The PDK used here is IHP SG13G2 with a modified .lib file: the timing, capacitance and power values were changed, while the .lef, .gds and wire RC files are unchanged. All results below are for the modified .lib, and differ from what the original PDK gives.

==> config.mk <==
export PLATFORM = ihp-sg13g2
export DESIGN_NAME = lsu_dcache_arbiter
export DESIGN_NICKNAME = d
export VERILOG_FILES = /design/src/rtl/lsu_dcache_arbiter_pkg.sv /design/src/rtl/lsu_arb_age_cnt.sv /design/src/rtl/lsu_dcache_arbiter.sv
export SDC_FILE = /design/constraint.sdc
export NUM_CORES = 1
export LEC_CHECK = 0
export ABC_AREA = 1
export BUFFER_PORTS_ARGS = -buffer_cell sg13g2_buf_4
export CORE_ASPECT_RATIO = 1.75
export CORE_UTILIZATION = 39
export DETAILED_ROUTE_END_ITERATION = 10
export LIB_FILES = /design/modified/sg13g2_stdcell_typ_1p20V_25C.lib
export PLACE_DENSITY = 0.9
export SKIP_CTS_REPAIR_TIMING = 1
export SLEW_MARGIN = 20
export SYNTH_ARGS = -nofsm -noshare
export SYNTH_HDL_FRONTEND = slang
export SYNTH_SLANG_ARGS = --single-unit
==> constraint.sdc <==
create_clock -name Clk -period 3.2 [get_ports Clk]
set_input_delay 0.48 -clock Clk [delete_from_list [all_inputs] [get_ports Clk]]
set_output_delay 0.48 -clock Clk [all_outputs]
set_load 0.01 [all_outputs]
==> src/rtl/lsu_dcache_arbiter_pkg.sv <==
// Shared definitions for the LSU D-cache arbiter: FSM state encoding,
// request-type tag and the word-address compare helper.
package lsu_dcache_arbiter_pkg;

   typedef enum logic [1:0] {
      ST_IDLE   = 2'd0,
      ST_LDWAIT = 2'd1,
      ST_STWAIT = 2'd2
   } arb_state_e;

   typedef enum logic {
      REQ_LOAD  = 1'b0,
      REQ_STORE = 1'b1
   } req_type_e;

   // Widest physical address the compare helper accepts; callers zero-extend.
   localparam int MAX_ADDR_W = 64;

   // True when two byte addresses fall in the same 32-bit word.
   function automatic logic same_word(input logic [MAX_ADDR_W-1:0] a,
                                      input logic [MAX_ADDR_W-1:0] b);
      return ((a ^ b) >> 2) == '0;
   endfunction

endpackage

==> src/rtl/lsu_arb_age_cnt.sv <==
// Saturating starvation counter for the LSU D-cache arbiter.
// Counts load grants made while a store waits; only instantiated when
// LSU_ARB_STARVE_GUARD_EN is defined.
module lsu_arb_age_cnt #(
   parameter int LIMIT = 4
) (
   input  logic clk,
   input  logic rst,
   input  logic ld_grant,
   input  logic st_grant,
   input  logic st_pending,
   output logic starved
);

   localparam int CW = $clog2(LIMIT + 1);

   logic [CW-1:0] cnt;

   // Count load grants while a store is pending; clear once the store is served or leaves.
   always_ff @(posedge clk) begin
      if (rst) begin
         cnt <= '0;
      end else if (st_grant || !st_pending) begin
         cnt <= '0;
      end else if (ld_grant && (cnt != CW'(LIMIT))) begin
         cnt <= cnt + CW'(1);
      end
   end

   assign starved = (cnt == CW'(LIMIT));

endmodule

==> src/rtl/lsu_dcache_arbiter.sv <==
// Single-port D-cache request arbiter between the load and store buffers.
// Grants one requester per transaction, tracks the single outstanding access
// and steers the response back to its owner; a flush squashes load data in flight.
// Optional feature: define LSU_ARB_STARVE_GUARD_EN to bound how many loads may
// overtake a waiting store (STARVE_LIMIT).
module lsu_dcache_arbiter
   import lsu_dcache_arbiter_pkg::*;
#(
   parameter int ADDR_W       = 32,
   parameter int DATA_W       = 32,
   parameter int STARVE_LIMIT = 4
) (
   input  logic                Clk,
   input  logic                Rest,
   input  logic                ArbStop,
   input  logic                ArbFlash,
   // load buffer request
   input  logic                LbReqAble,
   input  logic [1:0]          LbReqMat,
   input  logic [2:0]          LbReqPtr,
   input  logic [ADDR_W-1:0]   LbReqPAddr,
   output logic                LbReqSuccess,
   // load response
   output logic                LbBackAble,
   output logic [2:0]          LbBackPtr,
   output logic [DATA_W-1:0]   LbBackDate,
   // store buffer request
   input  logic                SbReqAble,
   input  logic [1:0]          SbReqMat,
   input  logic [2:0]          SbReqPtr,
   input  logic [ADDR_W-1:0]   SbReqPAddr,
   input  logic [DATA_W-1:0]   SbReqDate,
   input  logic [DATA_W/8-1:0] SbReqWstrb,
   output logic                SbReqSuccess,
   // store completion
   output logic                SbBackAble,
   output logic [2:0]          SbBackPtr,
   // D-cache request port
   output logic                DcdReqAble,
   output logic                DcdReqWrite,
   output logic [1:0]          DcdReqMat,
   output logic [ADDR_W-1:0]   DcdReqPAddr,
   output logic [DATA_W-1:0]   DcdReqDate,
   output logic [DATA_W/8-1:0] DcdReqWstrb,
   input  logic                DcdReqReady,
   // D-cache response port
   input  logic                DcdRespAble,
   input  logic [DATA_W-1:0]   DcdRespDate,
   output logic                ArbBusy
);

   arb_state_e state;
   logic [2:0] owner_ptr;
   logic       squash;
   logic       busy_q;
   logic       grant_ok;
   logic       accept;
   logic       starve_hit;
   logic       resp_ld;
   req_type_e  winner;

`ifdef LSU_ARB_STARVE_GUARD_EN
   lsu_arb_age_cnt #(
      .LIMIT (STARVE_LIMIT)
   ) u_age_cnt (
      .clk        (Clk),
      .rst        (Rest),
      .ld_grant   (LbReqSuccess),
      .st_grant   (SbReqSuccess),
      .st_pending (SbReqAble),
      .starved    (starve_hit)
   );
`else
   assign starve_hit = 1'b0;
`endif

   // Pick the winner and drive the D-cache request straight from it.
   always_comb begin
      // NOTE: every signal gets a default first so no path through the block infers a latch.
      DcdReqAble   = 1'b0;
      DcdReqWrite  = 1'b0;
      DcdReqMat    = '0;
      DcdReqPAddr  = '0;
      DcdReqDate   = '0;
      DcdReqWstrb  = '0;
      grant_ok     = (state == ST_IDLE) && !Rest && !ArbFlash && !ArbStop;
      // A store to the same word as a waiting load goes first to keep memory order.
      winner       = (SbReqAble && (!LbReqAble || starve_hit ||
                      same_word(MAX_ADDR_W'(LbReqPAddr), MAX_ADDR_W'(SbReqPAddr))))
                     ? REQ_STORE : REQ_LOAD;
      if (grant_ok && (LbReqAble || SbReqAble)) begin
         DcdReqAble = 1'b1;
         if (winner == REQ_STORE) begin
            DcdReqWrite = 1'b1;
            DcdReqMat   = SbReqMat;
            DcdReqPAddr = SbReqPAddr;
            DcdReqDate  = SbReqDate;
            DcdReqWstrb = SbReqWstrb;
         end else begin
            DcdReqMat   = LbReqMat;
            DcdReqPAddr = LbReqPAddr;
         end
      end
      accept       = DcdReqAble && DcdReqReady;
      LbReqSuccess = accept && (winner == REQ_LOAD);
      SbReqSuccess = accept && (winner == REQ_STORE);
   end

   // Steer the D-cache response to its owner; squashed or flushed load data is dropped.
   always_comb begin
      resp_ld    = (state == ST_LDWAIT) && DcdRespAble && !Rest;
      LbBackAble = resp_ld && !squash && !ArbFlash;
      LbBackPtr  = LbBackAble ? owner_ptr : '0;
      LbBackDate = LbBackAble ? DcdRespDate : '0;
      SbBackAble = (state == ST_STWAIT) && DcdRespAble && !Rest;
      SbBackPtr  = SbBackAble ? owner_ptr : '0;
   end

   // Transaction sequencer: latch the owner on acceptance, release on its response.
   always_ff @(posedge Clk) begin
      // NOTE: state registers use non-blocking assignments so every read sees the pre-edge value.
      if (Rest) begin
         state     <= ST_IDLE;
         owner_ptr <= '0;
         squash    <= 1'b0;
         busy_q    <= 1'b0;
      end else begin
         case (state)
            ST_IDLE: begin
               if (accept) begin
                  owner_ptr <= (winner == REQ_STORE) ? SbReqPtr : LbReqPtr;
                  state     <= (winner == REQ_STORE) ? ST_STWAIT : ST_LDWAIT;
                  busy_q    <= 1'b1;
               end
            end
            ST_LDWAIT: begin
               if (DcdRespAble) begin
                  state  <= ST_IDLE;
                  squash <= 1'b0;
                  busy_q <= 1'b0;
               end else if (ArbFlash) begin
                  squash <= 1'b1;
               end
            end
            ST_STWAIT: begin
               // Committed stores always complete; a flush has no effect here.
               if (DcdRespAble) begin
                  state  <= ST_IDLE;
                  busy_q <= 1'b0;
               end
            end
            default: begin
               state  <= ST_IDLE;
               squash <= 1'b0;
               busy_q <= 1'b0;
            end
         endcase
      end
   end

   assign ArbBusy = busy_q;

endmodule

==> ihp-sg13g2_excerpts/config.mk <==
# Excerpt of ihp-sg13g2/config.mk
# The design's config.mk overrides what is set with ?=.
export DONT_USE_CELLS += \
sg13g2_lgcp_1 \
sg13g2_sighold \
sg13g2_slgcp_1 \
sg13g2_dfrbp_2
export IO_PLACER_V ?= Metal2
export IO_PLACER_H ?= Metal3
export CORE_MARGIN ?= 17.5
export PLACE_DENSITY ?= 0.65
export MIN_ROUTING_LAYER    ?= Metal2
export MAX_ROUTING_LAYER    ?= Metal5
==> ihp-sg13g2_excerpts/tech.lef <==
# Excerpt of ihp-sg13g2/lef/sg13g2_tech.lef
LAYER Metal1
  TYPE ROUTING ;
  DIRECTION HORIZONTAL ;
  PITCH 0.42 ;
  WIDTH 0.16 ;
END Metal1
LAYER Metal2
  TYPE ROUTING ;
  DIRECTION VERTICAL ;
  PITCH 0.48 ;
  WIDTH 0.20 ;
END Metal2
LAYER Metal3
  TYPE ROUTING ;
  DIRECTION HORIZONTAL ;
  PITCH 0.42 ;
  WIDTH 0.20 ;
END Metal3
LAYER Metal4
  TYPE ROUTING ;
  DIRECTION VERTICAL ;
  PITCH 0.48 ;
  WIDTH 0.20 ;
END Metal4
LAYER Metal5
  TYPE ROUTING ;
  DIRECTION HORIZONTAL ;
  PITCH 0.42 ;
  WIDTH 0.20 ;
END Metal5
# Excerpt of ihp-sg13g2/lef/sg13g2_stdcell.lef
SITE CoreSite
  CLASS CORE ;
  SIZE 0.48 BY 3.78 ;
END CoreSite
==> ihp-sg13g2_excerpts/setRC.tcl <==
# Excerpt of ihp-sg13g2/setRC.tcl
# kohm/um and pF/um, for estimates until the routed wires are extracted.
set_layer_rc -layer Metal2 -resistance 2.53519E-03 -capacitance 1.69121E-04
set_layer_rc -layer Metal3 -resistance 1.54329E-03 -capacitance 1.82832E-04
set_layer_rc -layer Metal4 -resistance 6.31424E-04 -capacitance 1.66454E-04
set_layer_rc -layer Metal5 -resistance 6.84051E-04 -capacitance 8.57431E-05
set_wire_rc -signal -resistance 2.07259E-03 -capacitance 1.73072E-04
set_wire_rc -clock -resistance 2.48603E-03 -capacitance 1.44812E-04
==> ihp-sg13g2_excerpts/modified/cells.lib <==
/* modified .lib (not the original values) */
/* Excerpt of the modified library that the flow read. It holds, for a selection of cell families,
   the type with the most instances after synthesis (run 1). It also covers part of the worst setup
   path after layout (run 1). Delay tables are given for some arcs of that path, cut to the rows and
   columns near its slews and loads. Of an arc's conditions, only those that set its delay on the
   path are kept. The other tables are samples, cut to their first index points. Everything else is
   left out. */
/* /design/modified/sg13g2_stdcell_typ_1p20V_25C.lib (modified) */
library (sg13g2_stdcell_typ_1p20V_25C) {
  delay_model : table_lookup;
  capacitive_load_unit (1,pf);
  leakage_power_unit : "1pW";
  time_unit : "1ns";
  voltage_unit : "1V";
  input_threshold_pct_fall : 50;
  input_threshold_pct_rise : 50;
  nom_voltage : 1.2;
  output_threshold_pct_fall : 50;
  output_threshold_pct_rise : 50;
  slew_lower_threshold_pct_fall : 20;
  slew_lower_threshold_pct_rise : 20;
  slew_upper_threshold_pct_fall : 80;
  slew_upper_threshold_pct_rise : 80;
  power_lut_template (POWER_7x7ds1) {
    variable_1 : input_transition_time;
    variable_2 : total_output_net_capacitance;
  }
  lu_table_template (TIMING_DELAY_7x7ds1) {
    variable_1 : input_net_transition;
    variable_2 : total_output_net_capacitance;
  }
  cell (sg13g2_a21oi_1) {
    area : 9.072;
    cell_leakage_power : 72.1205;
    pin (Y) {
      direction : "output";
      function : "!((A1*A2)+B1)";
      max_capacitance : 0.3;
      timing () {
        related_pin : "B1";
        timing_sense : negative_unate;
        timing_type : combinational;
        when : "(A1 * !A2)";
        cell_fall (TIMING_DELAY_7x7ds1) {
          index_1 ("0.0186, 0.0966, 0.174");
          index_2 ("0.001, 0.0234, 0.039");
          values ( \
            "0.0340595, 0.11376, 0.166892", \
            "0.0673942, 0.1844, 0.242171", \
            "0.0851329, 0.237179, 0.304909" \
          );
        }
      }
    }
    pin (A1) {
      direction : "input";
      capacitance : 0.00412907;
      rise_capacitance : 0.00409071;
      fall_capacitance : 0.00416743;
    }
    pin (A2) {
      direction : "input";
      capacitance : 0.0041778;
      rise_capacitance : 0.00424127;
      fall_capacitance : 0.00411433;
    }
    pin (B1) {
      direction : "input";
      capacitance : 0.00394326;
      rise_capacitance : 0.00403986;
      fall_capacitance : 0.00384667;
    }
  }
  cell (sg13g2_buf_2) {
    area : 9.072;
    cell_leakage_power : 145.236;
    pin (X) {
      direction : "output";
      function : "A";
      max_capacitance : 0.6;
    }
    pin (A) {
      direction : "input";
      capacitance : 0.00324788;
      rise_capacitance : 0.00330212;
      fall_capacitance : 0.00319364;
    }
  }
  cell (sg13g2_buf_4) {
    area : 14.5152;
    pin (X) {
      direction : "output";
      function : "A";
      max_capacitance : 1.2;
      timing () {
        related_pin : "A";
        timing_sense : positive_unate;
        timing_type : combinational;
        cell_rise (TIMING_DELAY_7x7ds1) {
          index_1 ("0.0186, 0.0966");
          index_2 ("0.001, 0.0936");
          values ( \
            "0.0829094, 0.171372", \
            "0.131698, 0.221544" \
          );
        }
      }
    }
    pin (A) {
      direction : "input";
      capacitance : 0.00459067;
      rise_capacitance : 0.00478541;
      fall_capacitance : 0.00439594;
    }
  }
  cell (sg13g2_dfrbpq_1) {
    area : 48.9888;
    cell_leakage_power : 479.885;
    pin (Q) {
      direction : "output";
      function : "IQ";
      max_capacitance : 0.3;
      timing () {
        related_pin : "CLK";
        timing_sense : non_unate;
        timing_type : rising_edge;
        cell_rise (TIMING_DELAY_7x7ds1) {
          index_1 ("0.0186, 0.0966, 0.174");
          index_2 ("0.001, 0.0234, 0.039");
          values ( \
            "0.157875, 0.223772, 0.267521", \
            "0.195822, 0.262299, 0.306165", \
            "0.221748, 0.288102, 0.331958" \
          );
        }
      }
    }
    pin (CLK) {
      direction : "input";
      capacitance : 0.00360058;
      rise_capacitance : 0.00386016;
      fall_capacitance : 0.00329775;
    }
    pin (D) {
      direction : "input";
      capacitance : 0.00184551;
      rise_capacitance : 0.00183239;
      fall_capacitance : 0.00185864;
    }
    pin (RESET_B) {
      direction : "input";
      capacitance : 0.00661266;
      rise_capacitance : 0.00662557;
      fall_capacitance : 0.00660189;
    }
    ff (IQ,IQN) {
      clear : "RESET_B'";
      clocked_on : "CLK";
      next_state : "D";
    }
  }
  cell (sg13g2_inv_1) {
    area : 5.4432;
    cell_leakage_power : 32.7617;
    pin (Y) {
      direction : "output";
      function : "!(A)";
      max_capacitance : 0.3;
      timing () {
        related_pin : "A";
        timing_sense : negative_unate;
        timing_type : combinational;
        cell_fall (TIMING_DELAY_7x7ds1) {
          index_1 ("0.0186, 0.0966");
          index_2 ("0.001, 0.0234, 0.039");
          values ( \
            "0.0252524, 0.0916282, 0.135392", \
            "0.0503989, 0.14967, 0.197462" \
          );
        }
      }
    }
    pin (A) {
      direction : "input";
      capacitance : 0.0031542;
      rise_capacitance : 0.00321112;
      fall_capacitance : 0.00309728;
    }
  }
  cell (sg13g2_nand2_1) {
    area : 7.2576;
    cell_leakage_power : 64.9965;
    pin (Y) {
      direction : "output";
      function : "!(A*B)";
      max_capacitance : 0.3;
      timing () {
        related_pin : "B";
        timing_sense : negative_unate;
        timing_type : combinational;
        cell_fall (TIMING_DELAY_7x7ds1) {
          index_1 ("0.0186, 0.0966, 0.174");
          index_2 ("0.001, 0.0234");
          values ( \
            "0.0452286, 0.165346", \
            "0.0770058, 0.212927", \
            "0.0954228, 0.253303" \
          );
        }
      }
      internal_power () {
        related_pin : "B";
        rise_power (POWER_7x7ds1) {
          index_1 ("0.0186, 0.0966");
          index_2 ("0.001, 0.0234, 0.039");
          values ( \
            "0.00239769, 0.00257904, 0.0025487", \
            "0.00221017, 0.00241171, 0.0024181" \
          );
        }
      }
    }
    pin (A) {
      direction : "input";
      capacitance : 0.00375171;
      rise_capacitance : 0.00380593;
      fall_capacitance : 0.00369749;
    }
    pin (B) {
      direction : "input";
      capacitance : 0.00387156;
      rise_capacitance : 0.00402484;
      fall_capacitance : 0.00371826;
    }
  }
  cell (sg13g2_nor2_1) {
    area : 7.2576;
    pin (Y) {
      direction : "output";
      function : "!(A+B)";
      max_capacitance : 0.3;
      timing () {
        related_pin : "A";
        timing_sense : negative_unate;
        timing_type : combinational;
        cell_rise (TIMING_DELAY_7x7ds1) {
          index_1 ("0.0186, 0.0966, 0.174");
          index_2 ("0.001, 0.0234, 0.039");
          values ( \
            "0.0566297, 0.233438, 0.35464", \
            "0.0885743, 0.275454, 0.397063", \
            "0.105932, 0.312115, 0.435275" \
          );
        }
      }
    }
    pin (A) {
      direction : "input";
      capacitance : 0.00413532;
      rise_capacitance : 0.00409656;
      fall_capacitance : 0.00417408;
    }
    pin (B) {
      direction : "input";
      capacitance : 0.00396992;
      rise_capacitance : 0.00407017;
      fall_capacitance : 0.00386966;
    }
  }
  cell (sg13g2_nor2b_1) {
    area : 9.072;
    cell_leakage_power : 83.3651;
    pin (Y) {
      direction : "output";
      function : "!(A+!B_N)";
      max_capacitance : 0.3;
      internal_power () {
        related_pin : "B_N";
        rise_power (POWER_7x7ds1) {
          index_1 ("0.0186, 0.0966, 0.174");
          index_2 ("0.001, 0.0234");
          values ( \
            "0.00305609, 0.00317324", \
            "0.0029863, 0.00313626", \
            "0.00296295, 0.00310068" \
          );
        }
      }
    }
    pin (A) {
      direction : "input";
      capacitance : 0.00397593;
      rise_capacitance : 0.00407644;
      fall_capacitance : 0.00387543;
    }
    pin (B_N) {
      direction : "input";
      capacitance : 0.00308166;
      rise_capacitance : 0.00312274;
      fall_capacitance : 0.00304061;
    }
  }
  cell (sg13g2_o21ai_1) {
    area : 9.072;
    cell_leakage_power : 98.7792;
    pin (Y) {
      direction : "output";
      function : "!((A1+A2)*B1)";
      max_capacitance : 0.3;
      timing () {
        related_pin : "A1";
        timing_sense : negative_unate;
        timing_type : combinational;
        cell_rise (TIMING_DELAY_7x7ds1) {
          index_1 ("0.0186, 0.0966");
          index_2 ("0.001, 0.0234, 0.039");
          values ( \
            "0.0728572, 0.243753, 0.360773", \
            "0.10393, 0.279075, 0.396402" \
          );
        }
      }
      internal_power () {
        related_pin : "B1";
        rise_power (POWER_7x7ds1) {
          index_1 ("0.0186, 0.0966");
          index_2 ("0.001, 0.0234, 0.039");
          values ( \
            "0.00115651, 0.00150723, 0.00150202", \
            "0.00105178, 0.00134604, 0.00137266" \
          );
        }
      }
    }
    pin (A1) {
      direction : "input";
      capacitance : 0.00401214;
      rise_capacitance : 0.00412237;
      fall_capacitance : 0.00390191;
    }
    pin (A2) {
      direction : "input";
      capacitance : 0.00397531;
      rise_capacitance : 0.00419777;
      fall_capacitance : 0.00375286;
    }
    pin (B1) {
      direction : "input";
      capacitance : 0.00381946;
      rise_capacitance : 0.00392655;
      fall_capacitance : 0.00371237;
    }
  }
  cell (sg13g2_or2_1) {
    area : 9.072;
    cell_leakage_power : 105.703;
    pin (X) {
      direction : "output";
      function : "(A+B)";
      max_capacitance : 0.3;
      timing () {
        related_pin : "A";
        timing_sense : positive_unate;
        timing_type : combinational;
        cell_rise (TIMING_DELAY_7x7ds1) {
          index_1 ("0.0186, 0.0966");
          index_2 ("0.001, 0.0234");
          values ( \
            "0.0552394, 0.119894", \
            "0.0916598, 0.156827" \
          );
        }
      }
    }
    pin (A) {
      direction : "input";
      capacitance : 0.00311063;
      rise_capacitance : 0.00309872;
      fall_capacitance : 0.00312252;
    }
    pin (B) {
      direction : "input";
      capacitance : 0.00289437;
      rise_capacitance : 0.00295969;
      fall_capacitance : 0.00282904;
    }
  }
  cell (sg13g2_tiehi) {
    area : 7.2576;
    cell_leakage_power : 59.2274;
    pin (L_HI) {
      direction : "output";
      function : "1";
    }
  }
  cell (sg13g2_xnor2_1) {
    area : 14.5152;
    cell_leakage_power : 161.657;
    pin (Y) {
      direction : "output";
      function : "!(A^B)";
      max_capacitance : 0.3;
      timing () {
        related_pin : "A";
        timing_sense : non_unate;
        timing_type : combinational;
        cell_rise (TIMING_DELAY_7x7ds1) {
          index_1 ("0.0186, 0.0966, 0.174");
          index_2 ("0.001, 0.0234, 0.039");
          values ( \
            "0.0799623, 0.27403, 0.40623", \
            "0.120449, 0.321317, 0.454052", \
            "0.145599, 0.362159, 0.496041" \
          );
        }
      }
    }
    pin (A) {
      direction : "input";
      capacitance : 0.00567801;
      rise_capacitance : 0.00571153;
      fall_capacitance : 0.00564449;
    }
    pin (B) {
      direction : "input";
      capacitance : 0.00513919;
      rise_capacitance : 0.00516071;
      fall_capacitance : 0.00511768;
    }
  }
}
Results with the modified .lib:
# ---- Yosys cells after proc, flatten, opt, wreduce, memory -nomap -nowiden
# Cells that the tools add are included.
dict set report word_totals {
  ff_bits 7
  inputBits 150
  out_inout_bits 115
}
dict set report op_classes {
  n_eq_ne 5
  muxes 26
  bitwise 3
  n_reduce_logical 28
}
# op count
set op_table {}
lappend op_table {{$mux 32} 5}
lappend op_table {{$logic_not 64->1} 1}
lappend op_table {{$xor 32x32->32} 1}
lappend op_table {{$logic_and 1x1->1} 14}
lappend op_table {{$mux 2} 5}
lappend op_table {{$mux 3} 3}
lappend op_table {{$mux 1} 8}
lappend op_table {{$mux 4} 2}
lappend op_table {{$reduce_and 2->1} 3}
lappend op_table {{$logic_not 1->1} 5}
lappend op_table {{$pmux 1 s2} 2}
lappend op_table {{$pmux 2 s2} 1}
lappend op_table {{$reduce_or 2->1} 2}
lappend op_table {{$ne 3x3->1 const B} 1}
lappend op_table {{$eq 2x1->1 const B} 1}
lappend op_table {{$eq 2x2->1 const B} 1}
lappend op_table {{$logic_not 2->1} 1}
lappend op_table {{$logic_or 1x1->1} 2}
lappend op_table {{$ne 2x1->1 const B} 1}
lappend op_table {{$ne 2x2->1 const B} 1}
lappend op_table {{$not 1->1} 2}

# ---- Depth between registers and ports, before layout
# Gate-level depths: netlist (run 1).
dict set report logic_depth {
  word_depth 9
  depth_mapped 14
  mapped_depth_nobuf 13
}

# ---- Least setup slack after synthesis (run 1)
# Ideal clock, no wire load.
dict set report synth_timing {
  kind {input -> output}
  from {in LbReqPAddr[16]}
  to {out DcdReqPAddr[11]}
  arrival_time_ps 1910
  path_slack_ps 810
  cell_stages 13
  n_path_buf 3
  path_cell_list {inv_1 nand2_1 nand2_1 nor2_1 nand2_1 nor2_1 nand2_1 o21ai_1 nand2_1 buf_4 buf_4 buf_4 a21oi_1}
}
dict set report synth_between {
  elab_chain_len 7
}
# item line
set synth_lines {}
lappend synth_lines {{start, declared} lsu_dcache_arbiter.sv:21} ;# input logic [ADDR_W-1:0] LbReqPAddr,
lappend synth_lines {{$xor 32x32->32} lsu_dcache_arbiter_pkg.sv:22} ;# return ((a ^ b) >> 2) == '0;
lappend synth_lines {{$logic_not 64->1} lsu_dcache_arbiter_pkg.sv:22}
lappend synth_lines {{$logic_or 1x1->1} lsu_dcache_arbiter.sv:88} ;# winner = (SbReqAble && (!LbReqAble || starve_hit ||
lappend synth_lines {{$logic_and 1x1->1} lsu_dcache_arbiter.sv:88}
lappend synth_lines {{$mux 1} lsu_dcache_arbiter.sv:90} ;# ? REQ_STORE : REQ_LOAD;
lappend synth_lines {{$mux 32} lsu_dcache_arbiter.sv:93} ;# if (winner == REQ_STORE) begin
lappend synth_lines {{$mux 32} lsu_dcache_arbiter.sv:91} ;# if (grant_ok && (LbReqAble || SbReqAble)) begin
lappend synth_lines {{end, declared} lsu_dcache_arbiter.sv:42} ;# output logic [ADDR_W-1:0] DcdReqPAddr,
# Every way passes these cells.

# ---- Worst setup path after layout (run 1)
dict set report layout_timing {
  from {in LbReqPAddr[16]}
  to {out DcdReqPAddr[8]}
}
# The elaborated chain is that of the path after synthesis.

# ---- Use of the excerpt's cells after synthesis (run 1)
# cell_type count area_um2
set synth_cells_by_type {}
lappend synth_cells_by_type {nor2b_1 75 680.4}
lappend synth_cells_by_type {nand2_1 51 370.1}
lappend synth_cells_by_type {inv_1 51 277.6}
lappend synth_cells_by_type {o21ai_1 40 362.9}
lappend synth_cells_by_type {a21oi_1 34 308.4}
lappend synth_cells_by_type {nor2_1 22 159.7}
lappend synth_cells_by_type {xnor2_1 17 246.8}
lappend synth_cells_by_type {or2_1 14 127.0}
lappend synth_cells_by_type {buf_2 8 72.6}
lappend synth_cells_by_type {dfrbpq_1 7 342.9}
lappend synth_cells_by_type {buf_4 4 58.1}
lappend synth_cells_by_type {tiehi 1 7.3}
lappend synth_cells_by_type {{types not in the excerpt (11)} 27 261.3}
lappend synth_cells_by_type {total 351 3275.0}

# ---- Cell delays on the worst setup path of the routed design (run 1)
# Extracted parasitics: loads include the wires, and delays are computed at the effective capacitance, not at the whole load.
dict set report layout_path_start {
  kind {input -> output}
  port_arrival_ns 0.4800
}
# cell_type pins edges wire_delay_in_ns in_slew_ns load_pF cell_delay_ns
set layout_path_arcs {}
lappend layout_path_arcs {buf_4 {A to X} {rise to rise} 0.0001 0.0001 0.0089 0.0788}
lappend layout_path_arcs {inv_1 {A to Y} {rise to fall} 0.0000 0.0299 0.0103 0.0584}
lappend layout_path_arcs {nand2_1 {A to Y} {fall to rise} 0.0001 0.0492 0.0051 0.0570}
lappend layout_path_arcs {nand2_1 {B to Y} {rise to fall} 0.0000 0.0458 0.0055 0.0817}
lappend layout_path_arcs {nor2_1 {A to Y} {fall to rise} 0.0001 0.0594 0.0063 0.1161}
lappend layout_path_arcs {nand2_1 {A to Y} {rise to fall} 0.0001 0.0988 0.0119 0.1397}
lappend layout_path_arcs {nor2_1 {A to Y} {fall to rise} 0.0002 0.1140 0.0046 0.1236}
lappend layout_path_arcs {nand2_1 {B to Y} {rise to fall} 0.0000 0.0870 0.0063 0.1047}
lappend layout_path_arcs {o21ai_1 {A1 to Y} {fall to rise} 0.0001 0.0750 0.0265 0.2923}
lappend layout_path_arcs {nand2_2 {A to Y} {rise to fall} 0.0003 0.3108 0.0149 0.1668}
lappend layout_path_arcs {buf_1 {A to X} {fall to fall} 0.0001 0.1266 0.0409 0.2216}
lappend layout_path_arcs {buf_1 {A to X} {fall to fall} 0.0006 0.1544 0.0410 0.2309}
lappend layout_path_arcs {o21ai_1 {A2 to Y} {fall to rise} 0.0003 0.1549 0.0078 0.1710}
lappend layout_path_arcs {a21oi_1 {B1 to Y} {rise to fall} 0.0001 0.1372 0.0065 0.1101}
lappend layout_path_arcs {buf_4 {A to X} {fall to fall} 0.0001 0.1188 0.0142 0.1360}
dict set report layout_path_end {
  arrival_time_ns 2.5712
  t_required_ns 2.7200
  path_slack_ns 0.1488
}

Results with the modified .lib:
==> results of run 1 <==
-- metal layers --
metal,up-vias,track usage (%)
Metal1,1663,-
Metal2,1481,39.17
Metal3,181,19.32
Metal4,0,0.6593
Metal5,-,0
-- path summary, 6_finish.rpt --
path	start	end	slack (ns)
setup / recovery	LbReqPAddr[16]	DcdReqPAddr[8]	0.15
hold / removal	squash	squash	0.40
setup reg to reg	state[0]	owner_ptr[2]	1.10
hold reg to reg	squash	squash	0.40
-- worst min-delay path, stage by stage (launching register included) --
cell and delay (ns):
dfrbpq_1 0.19, inv_1 0.06, a221oi_1 0.12
-- cells by family after synthesis --
| family | count (synthesis) | synth area share [%] |
|---|---|---|
| buffers and inverters | 75 | 15.24 |
| xor gates and xnor gates | 17 | 7.535 |
| DFF | 7 | 10.47 |
| and+or+nand+nor | 175 | 45.21 |
| AOI/OAI and AO/OA | 76 | 21.33 |
| other | 1 | 0.2216 |
-- final cells by class --
type                            count  area, sq um  share of cell area, %
Sequential cell                     7        342.9                  4.693
Inverter                           57        324.8                  4.445
Clock buffer                        4        52.62                 0.7201
Tie cell                            7        50.80                 0.6953
Multi-Input combinational cell    268         2429                  33.25
Timing Repair Buffer              299         4106                  56.20
-- flip-flops by register name, indices dropped and copies added (netlist names) --
signal     flops
ArbBusy        1
state          2
squash         1
owner_ptr      3
-- layout by cell type (no fill, tap or decap), drive strengths merged --
cell / n
nand2b: 1
a221oi: 1
buf: 303
or3: 1
a21oi: 34
nor2: 24
o21ai: 40
nand4: 3
tiehi: 7
xnor2: 17
nand2: 51
nand3: 5
dfrbpq: 7
or2: 14
a21o: 1
nor2b: 75
nor4: 1
inv: 57
-- power by group through the flow --
stage	logic [mW]	clock network, mW	registers (mW)
2_1_floorplan	0.0765	0	0.120
3_3_place_gp	0.199	0	0.120
3_5_place_dp	0.207	0	0.120
4_1_cts	0.208	0.0645	0.118
5_1_grt	0.226	0.0682	0.118
6_report	0.211	0.0632	0.118
==> flow_summary.yaml, run 1 <==
sta:
  hold_viol_final: 0
  fin_ws_ns: 0.1488
  worst_slew_margin_rel_pct: 78.63
  post-route-period-util_pct: 95.35
  finalMaxSlewViolations: 0
  finalSetupViolations: 0
  clock.fmax_mhz: 327.7
  fanout_violations: 0
  tightest_slew_ns: 0.5358
  fin_crit_ns: 3.051
  setup_tns_ns: 0
  clock_skew_ns: 0.002890
  fin_hold_ws_ns: 0.4048
finish:
  final_area_sq_um: 7307
  n_antenna_cell: 0
  drive_gt1_share_pct: 44.08
  area_growth_pct: 123.1
  fillers: 263
  final_core_util_pct: 90.84
  fin_nets: 793
  stdcell_count: 642
yosys:
  postSynthCellCount: 351
  ys_seq_area_share_pct: 10.47
  synth_area_leaders: "nor2b_1 (21%), nand2_1 (11%), o21ai_1 (11%), dfrbpq_1 (10%), a21oi_1 (9.4%)"
  syn_avg_cell_area_sq_um: 9.330
  synth_flop_cell: "dfrbpq_1"
  synth.distinct_cells: 23
  synth_top_cell_by_area: "nor2b_1"
  yosys_warnings: 1
  synth.most_common_cell: "nor2b_1"
  synth_seq_cells: 7
  netlist_area_sq_um: 3275
  yosysTopAreaCellShare_pct: 20.78
  synth_common_cells: "nor2b_1 (75), inv_1 (51), nand2_1 (51)"
grt:
  track_usage_pct: 14.12
  grt_first_pass_wirelength_mm: 24.18
  grt_max_degree: 9
  grt-ovfl-total: 0
  antenna_found_initial: 0
  grt_pass1_vias: 3068
clock_tree:
  clk_latency_ns: 0.21
  cts-root-buf: "buf_4"
  cts.sinks: 7
  cts_buffer_depth: 2
  cts_tree: "done"
  numCtsBuffers: 3
  clkSlewWorstSetupHoldPaths_ns: 0.05
  cts_max_level: 1
pwr:
  design_power_total_mw: 0.3928
  switching_share_pct: 30.05
  p_comb_share_pct: 53.8
  p_per_area_nw_per_um2: 53.76
  p_leak_nw: 114.6
  p_clk_share_pct: 16.1
  vdd_drop_max_mv: 0.3694
  p_switching_mw: 0.1180
  power.internal_mw: 0.2746
  power_frac_seq_pct: 30.1
setup_path:
  worstPathCellList: "buf_4 -> inv_1 -> nand2_1 -> nand2_1 -> nor2_1 -> nand2_1 -> nor2_1 -> nand2_1 -> o21ai_1 -> nand2_2 -> buf_1 -> buf_1 -> o21ai_1 -> a21oi_1 -> buf_4"
  r2r_cells: 10
  startpoint_type: "primary input"
  critical_path.most_common_cell: "nand2_1"
  critPathArrivalTime_ns: 2.57
  critPathRequiredTime_ns: 2.72
  cp-end-kind: "primary output"
  slowest_delay_ns: 0.29
  path_depth: 15
  path_buf_inv: 5
  crit_slowest_cell: "o21ai_1"
  critPathTopFamily: "simple AND/OR/NAND/NOR gates"
  worst-path-max-fanout: 8
  crit_type: "primary input to primary output"
floorplan:
  initial_core_util_pct: 40.72
  rows: 31
  die_area_sq_um: 16290
  taps: 0
  coreArea_sq_um: 8043
  die-height_um: 156.2
  die-width_um: 104.3
  io_pins: 265
detailed_routing:
  wl_metal2_mm: 9.230
  vias_per_cell: 5.179
  wl_metal3_mm: 7.023
  routed_wl_mm: 17.57
  drc_errors: 0
  top_layer_used: "Metal4"
  vias: 3325
  wl_per_cell_um: 27.36
  drtAntennaViolNets: 0
  wl_metal4_mm: 1.314
  first_pass_iters: 4
  drt-initial-drc-count: 319
placed_design:
  dpl-instance-area_sq_um: 7214
  dpl.hpwl_mm: 16.07
  dp_cells: 634
  post-place-ws_ns: 0.1569
  portBuffers: 264
  gp_congestion: 0.6323
min_path:
  hold_class: "register to register"
  min_path_cells: 2
run:
  drv_cap: 0
status:
  status: "complete, no violations"
No activity file was read; power rests on OpenSTA's default activity.
==> inputs of run 2 (changes only) <==
ABC_AREA = default   (was 1)
CORE_UTILIZATION = 38   (was 39)
CTS_CLUSTER_SIZE = 6   (was default)
PLACE_DENSITY = 0.88   (was 0.9)
SLEW_MARGIN = default   (was 20)
Results with the modified .lib:
==> flow_summary.yaml, run 2 <==
clock_tree:
  cts_max_level: 1
  cts_tree: "done"
  clkSlewWorstSetupHoldPaths_ns: 0.04
  clk_latency_ns: 0.20
  numCtsBuffers: 3
  cts_buffer_depth: 2
  cts-root-buf: "buf_4"
  cts.sinks: 7
floorplan:
  rows: 31
  io_pins: 265
  die-height_um: 156.6
  initial_core_util_pct: 39.67
  die_area_sq_um: 16370
  taps: 0
  die-width_um: 104.5
  coreArea_sq_um: 8099
status:
  status: "complete, no violations"
grt:
  busiest_layer: "Metal2"
  grt-ovfl-total: 0
  use_metal4_pct: 0
  grt_use_metal3_pct: 17.52
  use_metal2_pct: 36.21
  antenna_found_initial: 0
  grt_first_pass_wirelength_mm: 21.69
  track_usage_pct: 12.83
  grt_pass1_vias: 2558
  grt_max_degree: 9
finish:
  final_core_util_pct: 86.38
  register_area_sq_um: 342.9
  largest-register: "owner_ptr"
  area_growth_pct: 117.7
  final_common_cell: "buf_4"
  fin_nets: 682
  n_antenna_cell: 0
  fillers: 313
  reg.largest.list: "owner_ptr x3, state x2"
  multi_input_area_sq_um: 2486
  drive_gt1_share_pct: 51.60
  largest_register_ffs: 3
  mostFrequentLayoutCells: "buf_4 (267), and2_1 (109), mux2_1 (31), xnor2_1 (30), buf_1 (26)"
min_path:
  hold_class: "register to register"
sta:
  finalMaxSlewViolations: 0
  setup_tns_ns: 0
  finalSetupViolations: 0
  post-route-period-util_pct: 96.81
  clock.fmax_mhz: 322.8
  hold_viol_final: 0
  fanout_violations: 0
  clock_skew_ns: 0.0006001
  fin_crit_ns: 3.098
  worst_slew_margin_rel_pct: 83.32
  rsz0062_at_grt: "false"
  tightest_slew_ns: 0.4183
detailed_routing:
  drt-initial-drc-count: 115
  drtAntennaViolNets: 0
  wl_per_cell_um: 29.55
  wl_metal4_um: 328
  vias: 2605
  routed_wl_mm: 15.69
  vias_per_cell: 4.906
  first_pass_iters: 4
  wl_metal3_mm: 6.366
  wl_metal2_mm: 8.998
  drc_errors: 0
setup_path:
  startpoint_type: "primary input"
  critPathArrivalTime_ns: 2.62
  worst-path-max-fanout: 8
  cp-end-kind: "primary output"
  critPathRequiredTime_ns: 2.72
  crit_type: "primary input to primary output"
yosys:
  yosysTopAreaCellShare_pct: 30.77
  synth_common_cells: "and2_1 (109), mux2_1 (31), xnor2_1 (30)"
  syn_avg_cell_area_sq_um: 12.96
  yosys_warnings: 1
  ys_seq_area_share_pct: 10.67
  synth_area_leaders: "and2_1 (31%), mux2_1 (18%), xnor2_1 (14%), dfrbpq_1 (11%), buf_16 (4.2%)"
  postSynthCellCount: 248
  synth.distinct_cells: 26
  synth_top_cell_by_area: "and2_1"
  synth_seq_cells: 7
  netlist_area_sq_um: 3213
  synth.most_common_cell: "and2_1"
  synth_flop_cell: "dfrbpq_1"
pwr:
  p_per_area_nw_per_um2: 54.25
  vdd_drop_max_mv: 0.5947
  design_power_total_mw: 0.3795
  p_leak_nw: 129.1
run:
  drv_cap: 0
placed_design:
  dpl.hpwl_mm: 14.63
  portBuffers: 264
  gp_congestion: 0.6073
[run 2: worst paths after layout]
check	to	slack, ns	depth (start not counted)	start
max	DcdReqPAddr[24]	0.10	10	LbReqPAddr[10]
min	ArbBusy	0.36	2	ArbBusy
max reg2reg	owner_ptr[0]	1.21	8	state[1]
min reg2reg	ArbBusy	0.36	2	ArbBusy
[run 2: area by class of cell]
class,instances,share of cell area [%]
sequential,7,4.901
timing repair buffer,290,57.47
clock buffer,4,0.7521
multi-input combinational,215,35.53
tie,7,0.7261
inverter,8,0.6224
[run 2: cells by family (layout without fill, tap and decap cells)]
group / after synthesis / after routing / synth area share (%)
simple gates: 136 / 136 / 39.64
mux: 34 / 34 / 19.37
xor+xnor: 30 / 30 / 13.55
buf+inv: 25 / 302 / 11.74
compound gates: 15 / 15 / 4.798
flops: 7 / 7 / 10.67
other cells: 1 / 7 / 0.2259
[run 2: critical path: stages]
cell and delay [ns]:
buf_4 0.08, xnor2_1 0.14, nand4_1 0.31, nor4_2 0.30, a22oi_1 0.25, buf_1 0.24
buf_1 0.28, mux2_1 0.25, and2_1 0.16, buf_4 0.13
[run 2: report_power, final]
| group | switching, mW | internal, mW |
|---|---|---|
| sequential | 0.00119 | 0.118 |
| combinational | 0.0716 | 0.128 |
| clock | 0.0268 | 0.0342 |
[run 2: routing by layer]
layer,part of all wire [%],up-vias
Metal3,41,56
Metal2,57,1172
Metal5,0,-
Metal4,2.1,0
Metal1,-,1377
[run 2: metrics by stage]
stage / instance area (sq um) / setup WS (ns) / instances / hold WS [ns]
2_1_floorplan: 3257 / 0.8615 / 254 / 0.3521
3_3_place_gp: 6944 / 0.2540 / 527 / 0.3498
3_5_place_dp: 6944 / 0.1620 / 527 / 0.3552
4_1_cts: 6996 / 0.1549 / 531 / 0.3674
5_1_grt: 6996 / 0.01485 / 531 / 0.3930
6_report: 6996 / 0.1021 / 531 / 0.3645
==> inputs of run 3 (changes only) <==
REMOVE_ABC_BUFFERS = 1   (was default)
Results with the modified .lib:
==> flow_summary.yaml, run 3 (synthesis gave the netlist of run 2 again) <==
status:
  status: "complete, no violations"
placed_design:
  dpl.hpwl_mm: 15.38
  gp_congestion: 0.5705
  portBuffers: 264
  post-place-ws_ns: 0.1753
  dp_cells: 528
  dpl-instance-area_sq_um: 6960
clock_tree:
  cts_max_level: 1
  cts.sinks: 7
  cts-root-buf: "buf_4"
  numCtsBuffers: 3
  cts_buffer_depth: 2
  clkSlewWorstSetupHoldPaths_ns: 0.05
  clk_latency_ns: 0.20
  cts_tree: "done"
sta:
  clock_skew_ns: 0.005602
  rsz0062_at_grt: "false"
  fin_ws_ns: 0.2278
  post-route-period-util_pct: 92.88
  hold_viol_final: 0
  tightest_slew_ns: 0.4625
  worst_slew_margin_rel_pct: 81.55
  finalSetupViolations: 0
  setup_tns_ns: 0
  finalMaxSlewViolations: 0
  fin_crit_ns: 2.972
  fanout_violations: 0
  clock.fmax_mhz: 336.5
  fin_hold_ws_ns: 0.3864
setup_path:
  crit_type: "primary input to primary output"
  startpoint_type: "primary input"
  worst-path-max-fanout: 8
  critPathArrivalTime_ns: 2.49
  reg2reg_slack_ns: 1.10
  critPathRequiredTime_ns: 2.72
  cp-end-kind: "primary output"
finish:
  largest-register: "owner_ptr"
  final_common_cell: "buf_4"
  final_core_util_pct: 86.72
  area_growth_pct: 118.6
  n_antenna_cell: 0
  multi_input_area_sq_um: 2497
  register_area_sq_um: 342.9
  fillers: 315
  mostFrequentLayoutCells: "buf_4 (268), and2_1 (109), mux2_1 (31), xnor2_1 (30), buf_1 (25)"
  stdcell_count: 532
  reg.largest.list: "owner_ptr x3, state x2"
  drive_gt1_share_pct: 52.07
  fin_nets: 683
  final_area_sq_um: 7024
  largest_register_ffs: 3
detailed_routing:
  drtAntennaViolNets: 0
  wl_metal2_mm: 8.584
  wl_metal4_um: 516
  drt-initial-drc-count: 140
  first_pass_iters: 4
  vias_per_cell: 4.972
  drc_errors: 0
  routed_wl_mm: 16.22
  wl_per_cell_um: 30.50
  vias: 2645
  wl_metal3_mm: 7.123
floorplan:
  coreArea_sq_um: 8099
  taps: 0
  die-height_um: 156.6
  io_pins: 265
  die-width_um: 104.5
  initial_core_util_pct: 39.67
  rows: 31
  die_area_sq_um: 16370
run:
  drv_cap: 0
grt:
  grt_use_metal3_pct: 19.35
  grt_first_pass_wirelength_mm: 22.42
  busiest_layer: "Metal2"
  grt-ovfl-total: 0
  track_usage_pct: 13.19
  use_metal4_pct: 0.3281
  grt_max_degree: 9
  use_metal2_pct: 35.10
  grt_pass1_vias: 2524
  antenna_found_initial: 0
pwr:
  p_per_area_nw_per_um2: 53.93
  vdd_drop_max_mv: 1.247
  power.internal_mw: 0.2803
  p_switching_mw: 0.09835
  power_frac_seq_pct: 31.5
  p_leak_nw: 129.9
  p_comb_share_pct: 52.7
  switching_share_pct: 25.97
  design_power_total_mw: 0.3787
  p_clk_share_pct: 15.8
min_path:
  hold_class: "register to register"
run 3: changes by cell type in the layout (fill, tap and decap cells not counted), sizes merged:
cell	delta
buf	+1
run 3: power groups by stage:
stage          sequential (mW)  clock [mW]  combinational, mW
3_3_place_gp             0.121           0              0.194
3_5_place_dp             0.121           0              0.199
5_1_grt                  0.119      0.0650              0.213
2_1_floorplan            0.120           0             0.0835
6_report                 0.119      0.0598              0.200
4_1_cts                  0.119      0.0601              0.199
run 3: layer usage:
metal   share of wire, %  vias to the layer above
Metal1                 -                     1380
Metal3                44                       65
Metal2                53                     1200
Metal4               3.2                        0
Metal5                 0                        -
run 3: final cells by class:
| type | count | area share (%) |
|---|---|---|
| inverters | 8 | 0.6200 |
| multi-input cells | 215 | 35.55 |
| flip-flops and latches | 7 | 4.882 |
| clock buffers | 4 | 0.7492 |
| repair buffers | 291 | 57.48 |
| tie cells | 7 | 0.7233 |
run 3: worst paths after layout:
path                        from       endpoint  cells past startpoint
hold / removal           ArbBusy        ArbBusy                      2
setup / recovery  LbReqPAddr[25]  DcdReqDate[5]                     10
setup reg to reg        state[1]   owner_ptr[1]                      8
hold reg to reg          ArbBusy        ArbBusy                      2
run 3: worst max-delay path, stage by stage:
cell and delay [ns]:
buf_4 0.08, xnor2_1 0.14, nand4_1 0.26, nor4_2 0.29
a22oi_1 0.19, buf_1 0.19, nor2b_2 0.22, buf_1 0.27
and2_1 0.24, buf_4 0.13
